## src/rtl/cic_interp_var.sv

```systemverilog
`default_nettype none
// ============================================================================
// Module   : cic_interp_var
// Brief    : Multi-channel CIC interpolator with run-time factor and output
//            shift. Define CIC_INTERP_VAR_ROUND_EN for round-half-up scaling.
// Revision : 1.0 - initial release
// ============================================================================
module cic_interp_var #(
  parameter int IN_WIDTH   = 16,
  parameter int OUT_WIDTH  = 16,
  parameter int CHANNELS   = 2,
  parameter int STAGES     = 5,
  parameter int DELAY      = 1,
  parameter int MAX_FACTOR = 512
) (
  input  logic                                                         i_clock,
  input  logic                                                         i_reset_n,
  input  logic [$clog2(MAX_FACTOR+1)-1:0]                              i_factor,
  input  logic [$clog2(IN_WIDTH+STAGES*$clog2(MAX_FACTOR*DELAY))-1:0]  i_shift,
  input  logic [CHANNELS*IN_WIDTH-1:0]                                 i_data,
  input  logic                                                         i_valid,
  output logic                                                         o_ready,
  output logic [CHANNELS*OUT_WIDTH-1:0]                                o_data,
  output logic                                                         o_valid,
  input  logic                                                         i_ready
);

  localparam int ACC_W = IN_WIDTH + STAGES*$clog2(MAX_FACTOR*DELAY);
  localparam int FW    = $clog2(MAX_FACTOR+1);
  localparam int SW    = $clog2(ACC_W);

  localparam logic signed [ACC_W:0] c_out_max =
    {{(ACC_W-OUT_WIDTH+2){1'b0}}, {(OUT_WIDTH-1){1'b1}}};
  localparam logic signed [ACC_W:0] c_out_min =
    {{(ACC_W-OUT_WIDTH+2){1'b1}}, {(OUT_WIDTH-1){1'b0}}};

  typedef enum logic [0:0] {
    S_IDLE = 1'b0,
    S_RUN  = 1'b1
  } state_t;

  state_t          r_state;
  logic [FW-1:0]   r_factor;
  logic [FW-1:0]   r_phase;
  logic [SW-1:0]   r_shift;
  logic            r_valid;
  logic [FW-1:0]   w_factor_clamp;
  logic            w_last;
  logic            w_adv;
  logic            w_accept;
  logic signed [ACC_W:0] w_bias;

  assign w_last   = (r_phase == FW'(r_factor - FW'(1)));
  assign w_adv    = (r_state == S_RUN) && (!r_valid || i_ready);
  assign o_ready  = i_reset_n && ((r_state == S_IDLE) || (w_last && w_adv));
  assign w_accept = i_valid && o_ready;
  assign o_valid  = r_valid;

  always_comb begin
    w_factor_clamp = i_factor;
    if (i_factor == '0)
      w_factor_clamp = FW'(1);
    else if (i_factor > FW'(MAX_FACTOR))
      w_factor_clamp = FW'(MAX_FACTOR);
  end

`ifdef CIC_INTERP_VAR_ROUND_EN
  assign w_bias = (r_shift != '0) ? signed'((ACC_W+1)'(1) << (r_shift - SW'(1))) : '0;
`else
  assign w_bias = '0;
`endif

  always_ff @(posedge i_clock or negedge i_reset_n) begin
    if (!i_reset_n) begin
      r_state  <= S_IDLE;
      r_factor <= '0;
      r_phase  <= '0;
      r_shift  <= '0;
      r_valid  <= 1'b0;
    end else begin
      case (r_state)
        S_IDLE: begin
          if (w_accept) begin
            r_factor <= w_factor_clamp;
            r_shift  <= i_shift;
            r_phase  <= '0;
            r_state  <= S_RUN;
          end
        end
        S_RUN: begin
          if (w_adv) begin
            if (w_last) begin
              r_phase <= '0;
              if (!w_accept)
                r_state <= S_IDLE;
            end else begin
              r_phase <= r_phase + FW'(1);
            end
          end
        end
        default: r_state <= S_IDLE;
      endcase

      if (w_adv)
        r_valid <= 1'b1;
      else if (i_ready)
        r_valid <= 1'b0;
    end
  end

  for (genvar c = 0; c < CHANNELS; c++) begin : g_lane
    logic signed [ACC_W-1:0]     w_tap [STAGES];
    logic signed [ACC_W-1:0]     w_comb_out;
    logic signed [ACC_W-1:0]     r_dly [STAGES][DELAY];
    // r_acc[0] is the zero-stuff register feeding the first integrator
    logic signed [ACC_W-1:0]     r_acc [STAGES+1];
    logic signed [ACC_W:0]       w_round;
    logic signed [ACC_W:0]       w_shifted;
    logic signed [OUT_WIDTH-1:0] w_sat;
    logic signed [OUT_WIDTH-1:0] r_out;

    always_comb begin
      logic signed [ACC_W-1:0] w_run;
      w_run = ACC_W'(signed'(i_data[c*IN_WIDTH +: IN_WIDTH]));
      for (int k = 0; k < STAGES; k++) begin
        w_tap[k] = w_run;
        w_run    = w_run - r_dly[k][DELAY-1];
      end
      w_comb_out = w_run;
    end

    always_comb begin
      w_round   = signed'({r_acc[STAGES][ACC_W-1], r_acc[STAGES]}) + w_bias;
      w_shifted = w_round >>> r_shift;
      w_sat     = w_shifted[OUT_WIDTH-1:0];
      if (w_shifted > c_out_max)
        w_sat = c_out_max[OUT_WIDTH-1:0];
      else if (w_shifted < c_out_min)
        w_sat = c_out_min[OUT_WIDTH-1:0];
    end

    always_ff @(posedge i_clock or negedge i_reset_n) begin
      if (!i_reset_n) begin
        for (int k = 0; k < STAGES; k++)
          for (int d = 0; d < DELAY; d++)
            r_dly[k][d] <= '0;
        for (int k = 0; k <= STAGES; k++)
          r_acc[k] <= '0;
        r_out <= '0;
      end else begin
        if (w_accept) begin
          for (int k = 0; k < STAGES; k++) begin
            r_dly[k][0] <= w_tap[k];
            for (int d = 1; d < DELAY; d++)
              r_dly[k][d] <= r_dly[k][d-1];
          end
        end

        if (w_adv) begin
          for (int k = 1; k <= STAGES; k++)
            r_acc[k] <= r_acc[k] + r_acc[k-1];
          r_out <= w_sat;
        end

        if (w_accept)
          r_acc[0] <= w_comb_out;
        else if (w_adv)
          r_acc[0] <= '0;
      end
    end

    assign o_data[c*OUT_WIDTH +: OUT_WIDTH] = r_out;
  end

endmodule
`default_nettype wire

```

## config.mk

```make
export PLATFORM = ihp-sg13g2
export DESIGN_NAME = cic_interp_var
export DESIGN_NICKNAME = d
export VERILOG_FILES = /design/src/rtl/cic_interp_var.sv
export SDC_FILE = /design/constraint.sdc
export NUM_CORES = 2
export LEC_CHECK = 0
export BUFFER_PORTS_ARGS = -buffer_cell sg13g2_buf_2
export CAP_MARGIN = 20
export CELL_PAD_IN_SITES_DETAIL_PLACEMENT = 1
export CELL_PAD_IN_SITES_GLOBAL_PLACEMENT = 2
export CORE_ASPECT_RATIO = 1.2
export CORE_MARGIN = 24
export CORE_UTILIZATION = 45
export DETAILED_ROUTE_END_ITERATION = 10
export GPL_ROUTABILITY_DRIVEN = 1
export HOLD_SLACK_MARGIN = 0.06
export PLACE_DENSITY = 0.95
export RECOVER_POWER = 25
export SLEW_MARGIN = 20
export SYNTH_ARGS = -nofsm -noshare
export SYNTH_HDL_FRONTEND = slang
export SYNTH_SLANG_ARGS = --single-unit
```

## constraint.sdc

```tcl
create_clock -name i_clock -period 10.3 [get_ports i_clock]
set_clock_uncertainty 0.1 [all_clocks]
set_input_delay 1.545 -clock i_clock [delete_from_list [all_inputs] [get_ports i_clock]]
set_output_delay 1.545 -clock i_clock [all_outputs]
set_load 0.005 [all_outputs]
```

After elaboration in Yosys (flattened, before gate mapping)
Index checks and enable logic that the tools add are counted.
{"block": "classes", "bitwise": 1, "reduce_logical": 12, "add_sub_neg": 22, "eq_ne": 3, "n_mux": 19, "n_lt_le_gt_ge": 5, "shifts": 2}
{"operator": "61-bit adder", "n": 10}
{"operator": "61-bit subtractor", "n": 6}
{"operator": "61-bit two-way mux", "n": 3}
{"operator": "62-bit by 16-bit greater-than comparator with 1-bit output, second input constant", "n": 2}
{"operator": "62-bit by 16-bit < comparator with 1-bit output, second input constant", "n": 2}
{"operator": "61-bit by 6-bit >>> shifter with 62-bit output", "n": 2}
{"operator": "16-bit two-way mux", "n": 4}
{"operator": "10-bit two-way mux", "n": 5}
{"operator": "17-bit by 17-bit subtractor with 18-bit output", "n": 2}
{"operator": "16-bit by 16-bit subtractor with 17-bit output", "n": 2}
{"operator": "10-bit one-hot mux with 2 select lines", "n": 1}
{"operator": "10-bit by 1-bit adder with 10-bit output, second input constant", "n": 1}
{"operator": "10-bit == test", "n": 1}
{"operator": "10-bit greater-than comparator, second input constant", "n": 1}
{"operator": "10-bit logical NOT", "n": 1}
{"operator": "10-bit by 1-bit subtractor with 10-bit output, second input constant", "n": 1}
{"operator": "1-bit two-way mux", "n": 5}
{"operator": "1-bit logical AND", "n": 4}
{"operator": "2-bit AND reduction", "n": 2}
{"operator": "2-bit nonzero test", "n": 2}
{"operator": "1-bit logical OR", "n": 2}
{"operator": "2-bit by 1-bit != test with 1-bit output, second input constant", "n": 1}
{"operator": "2-bit != test, second input constant", "n": 1}
{"operator": "1-bit one-hot mux with 2 select lines", "n": 1}
{"operator": "2 further kinds", "n": 2}
{"block": "totals", "regBits": 1224, "elab_cells": 93, "output_inout_bits": 34, "input_bits": 52}

Logic depth before layout (Yosys ltp)
{"block": "logic_depth", "ltp_word": 11, "mapped_depth": 52, "ltp_nobuf": 31}

Least setup slack after synthesis
No wires, ideal clock.
{"block": "synth_path", "path_type": "input-to-reg", "startpoint": "input port i_data[16]", "endpoint": "register g_lane[1].r_acc[354] (netlist name)", "arrival_time_ns": 6.533, "path_slack_ns": 3.545, "n_path_buf": 19, "setup_time_ns": 0.122, "required_time_ns": 10.078, "path_stages": 50, "path_cell_list": "buf_16 nand2b_2 buf_4 a221oi_1 buf_4 or3_2 buf_8 a21o_1 buf_4 a21oi_1 o21ai_1 buf_4 xor2_1 buf_4 or2_1 buf_1 o21ai_1 buf_2 [14 not listed] xor2_1 a221oi_1 nor4_2 a21o_2 buf_8 a221oi_1 a221oi_1 buf_8 o21ai_1 a221oi_1 buf_4 a21o_2 buf_16 and2_2 buf_8 buf_16 nand4_1 nand4_1"}
{"block": "synth_via", "elab_chain_len": 6}
{"item": "from (decl)", "line_no": "20", "rtl": "input logic [CHANNELS*IN_WIDTH-1:0] i_data,"}
{"item": "16-bit by 16-bit subtractor with 17-bit output", "line_no": "127", "rtl": "w_run = w_run - r_dly[k][DELAY-1];"}
{"item": "17-bit by 17-bit subtractor with 18-bit output", "line_no": "127"}
{"item": "61-bit subtractor (3 in a row)", "line_no": "127"}
{"item": "61-bit two-way mux", "line_no": "165", "rtl": "if (w_accept)"}
{"item": "to (signal, indexed assignment)", "line_no": "161", "rtl": "r_acc[k] <= r_acc[k] + r_acc[k-1];"}
{"item": "to (decl)", "line_no": "116", "rtl": "logic signed [ACC_W-1:0] r_acc [STAGES+1];"}
Every way passes these cells.
A chain may end at the register's enable or synchronous reset.

Worst setup path after layout
{"block": "layout_path", "startpoint": "input port i_data[16]", "endpoint": "register g_lane[1].r_acc[363] (netlist name)"}
The elaborated chain is that of the path after synthesis.

==> results.json <==
{
  "reg2reg_from": "g_lane[1].r_dly[244]$_DFFE_PN0P_",
  "grt_max_degree": 17,
  "crit_path_frequent_cell": "a221oi_1",
  "clock_latency_ps": 440,
  "period_share_pct": 80.1,
  "syn_avg_cell_area_um2": 13.5,
  "layout-drive-gt1-share_pct": 2.71,
  "drt-total-wl_mm": 312,
  "htreeDepth": 5,
  "dp_hpwl_mm": 244,
  "hold_violations": 0,
  "clock_path_buffers": 4,
  "fin_nets": 11000,
  "rows": 170,
  "ios": 86,
  "place_congestion": 0.515,
  "critPathMaxFanout": 8,
  "instances_no_fill": 10900,
  "status": "complete, but fails checks",
  "synth_most_common_cell": "buf_1",
  "grt_pass1_wl_mm": 497,
  "maxSlewViolCount": 0,
  "ys_types": 42,
  "drc": 0,
  "drt_pass1_iterations": 5,
  "min_path_cells": 2,
  "start_kind": "input port",
  "root_buffer": "buf_16",
  "antenna_found_initial": 0,
  "routedWlPerCell_um": 28.5,
  "ant_nets": 0,
  "cts_resized": 0,
  "io_buffers": 85,
  "synth_area_leaders": "dfrbpq_1, xnor2_1, buf_1",
  "die_x_um": 588,
  "critical_path_class": "in2reg",
  "via_per_inst": 6.74,
  "tap_cells": 0,
  "reg2reg_depth": 33,
  "dr.first_iter.drc_count": 4241,
  "regToRegSetupSlack_ps": 3070,
  "syn2layout_area_growth_pct": 0.440,
  "clkTransAtPathRegs_ps": 30,
  "violations": "fanout limit",
  "drv_fanout": 1,
  "reg2reg_to": "g_lane[1].r_acc[363]$_DFFE_PN0P_",
  "hp-class": "reg2reg",
  "setup_viol": 0,
  "setup_tns_ps": 0,
  "postCtsHoldBufs": 0,
  "yosysTopAreaCell": "dfrbpq_1",
  "syn_inst": 11700,
  "period_minus_slack_ps": 8250,
  "worstHoldEndpoint": "g_lane[0].r_acc[337]$_DFFE_PN0P_",
  "cts_tree": "built",
  "die-area_um2": 410000,
  "hold_path.startpoint": "g_lane[0].r_acc[337]$_DFFE_PN0P_",
  "cts_buffers": 181,
  "metal2Wirelength_mm": 175,
  "tightestPinTransition_ps": 543,
  "critPathArrivalTime_ps": 8450,
  "antenna_cells": 0,
  "maxCapViolations": 0,
  "yosysWarnings": 1,
  "final_util_pct": 45.7,
  "ys_ff_latch": 1054,
  "start_util_pct": 45.5,
  "max_freq_ghz": 0.121,
  "dp_cells": 10700,
  "seq_area_frac_synth_pct": 32.7,
  "grt_usage_pct": 9.51,
  "cts_setup_buffers": 0,
  "route.metal3.wl_mm": 125,
  "crit_required_ps": 10500,
  "critical_path.slowest_cell": "a221oi_1",
  "slowest_delay_ps": 460,
  "netlist_area_um2": 158000,
  "slew_headroom_pct": 78.3,
  "metal4WireLength_mm": 11.3,
  "vias": 73600,
  "synthTopCellsByCount": "buf_1, nand2_1, xnor2_1",
  "grt_pass1_vias": 75000,
  "clock-sinks": 1054,
  "ys.flop_type": "dfrbpq_1",
  "placeableCoreArea_um2": 347000,
  "synth_nets": 11700,
  "nFillCells": 24500,
  "grt_overflow": 0,
  "die_h_um": 697,
  "rsz0062_at_grt": "false",
  "synth_top_area_share_pct": 32.7,
  "worst_setup_path_end_kind": "flip-flop"
}
critical path: cells and delay by family:
kind / cells / cell delay [ps]
AOI/OAI and AO/OA: 17 / 3680
xor gates and xnor gates: 4 / 1050
buffers and inverters: 3 / 420
and+or+nand+nor: 10 / 1760
placed cells by master, fill, tap and decap left out, types with 281 or more instances in the layout:
cell type	netlist	final
a21oi_1	600	600
and2_1	281	281
buf_1	1497	738
dfrbpq_1	1054	1054
inv_1	446	446
mux2_1	510	510
nand2_1	1285	1285
nand3_1	326	326
nor2_1	1015	1015
o21ai_1	970	970
xnor2_1	1134	1134
xor2_1	374	374
sequential cells by signal, summed over array words and instances, names as in the netlist:
name,cells
r_phase,10
r_factor,10
g_lane.r_out,32
o_valid,1
r_shift,6
g_lane.r_acc,732
g_lane.r_dly,262
r_state,1
cell type report:
class / instances / area, um2 / area share, %
clock inverter: 1 / 7.26 / 0.00458
clock buffer: 185 / 8390 / 5.30
multi-input combinational: 8451 / 90100 / 56.9
timing repair buffer: 789 / 5820 / 3.67
inverter: 446 / 2430 / 1.53
sequential: 1054 / 51600 / 32.6
kinds of logic (layout without fill, tap and decap cells):
family	Yosys count	after routing	synth area share [%]
DFF	1054	1054	32.7
AOI/OAI and AO/OA	2170	2170	13.9
xor gates and xnor gates	1508	1508	13.9
and+or+nand+nor	4240	4240	22.9
buffers and inverters	2176	1421	10.1
muxes	533	533	6.42
metrics by stage:
| stage | worst slack (ps) | cell area, um2 | hold WS, ps |
|---|---|---|---|
| 2_1_floorplan | 3550 | 158000 | 163 |
| 3_3_place_gp | 2080 | 150000 | 177 |
| 3_5_place_dp | 1710 | 150000 | 179 |
| 4_1_cts | 2220 | 158000 | 186 |
| 5_1_grt | 1560 | 158000 | 199 |
| 6_report | 2050 | 158000 | 185 |
per-layer routing:
layer / track usage, % / up-vias / part of all wire (%)
Metal1: - / 37500 / -
Metal2: 24.9 / 34400 / 56
Metal3: 13.9 / 1650 / 40
Metal4: 0.290 / 10 / 3.6
Metal5: 0 / - / 0.013
worst max-delay path by stage:
stage,startpoint,end,cells after the start
2_1_floorplan,i_data[16],g_lane[1].r_acc[354]$_DFFE_PN0P_,50
3_3_place_gp,i_data[16],g_lane[1].r_acc[363]$_DFFE_PN0P_,34
5_1_grt,i_data[16],g_lane[1].r_acc[363]$_DFFE_PN0P_,34
4_1_cts,i_data[16],g_lane[1].r_acc[363]$_DFFE_PN0P_,34
6_report,i_data[16],g_lane[1].r_acc[363]$_DFFE_PN0P_,34
3_5_place_dp,i_data[16],g_lane[1].r_acc[363]$_DFFE_PN0P_,34
Power is not shown: default switching activity piles up to over one toggle a cycle in this logic, so the estimate is an artifact.
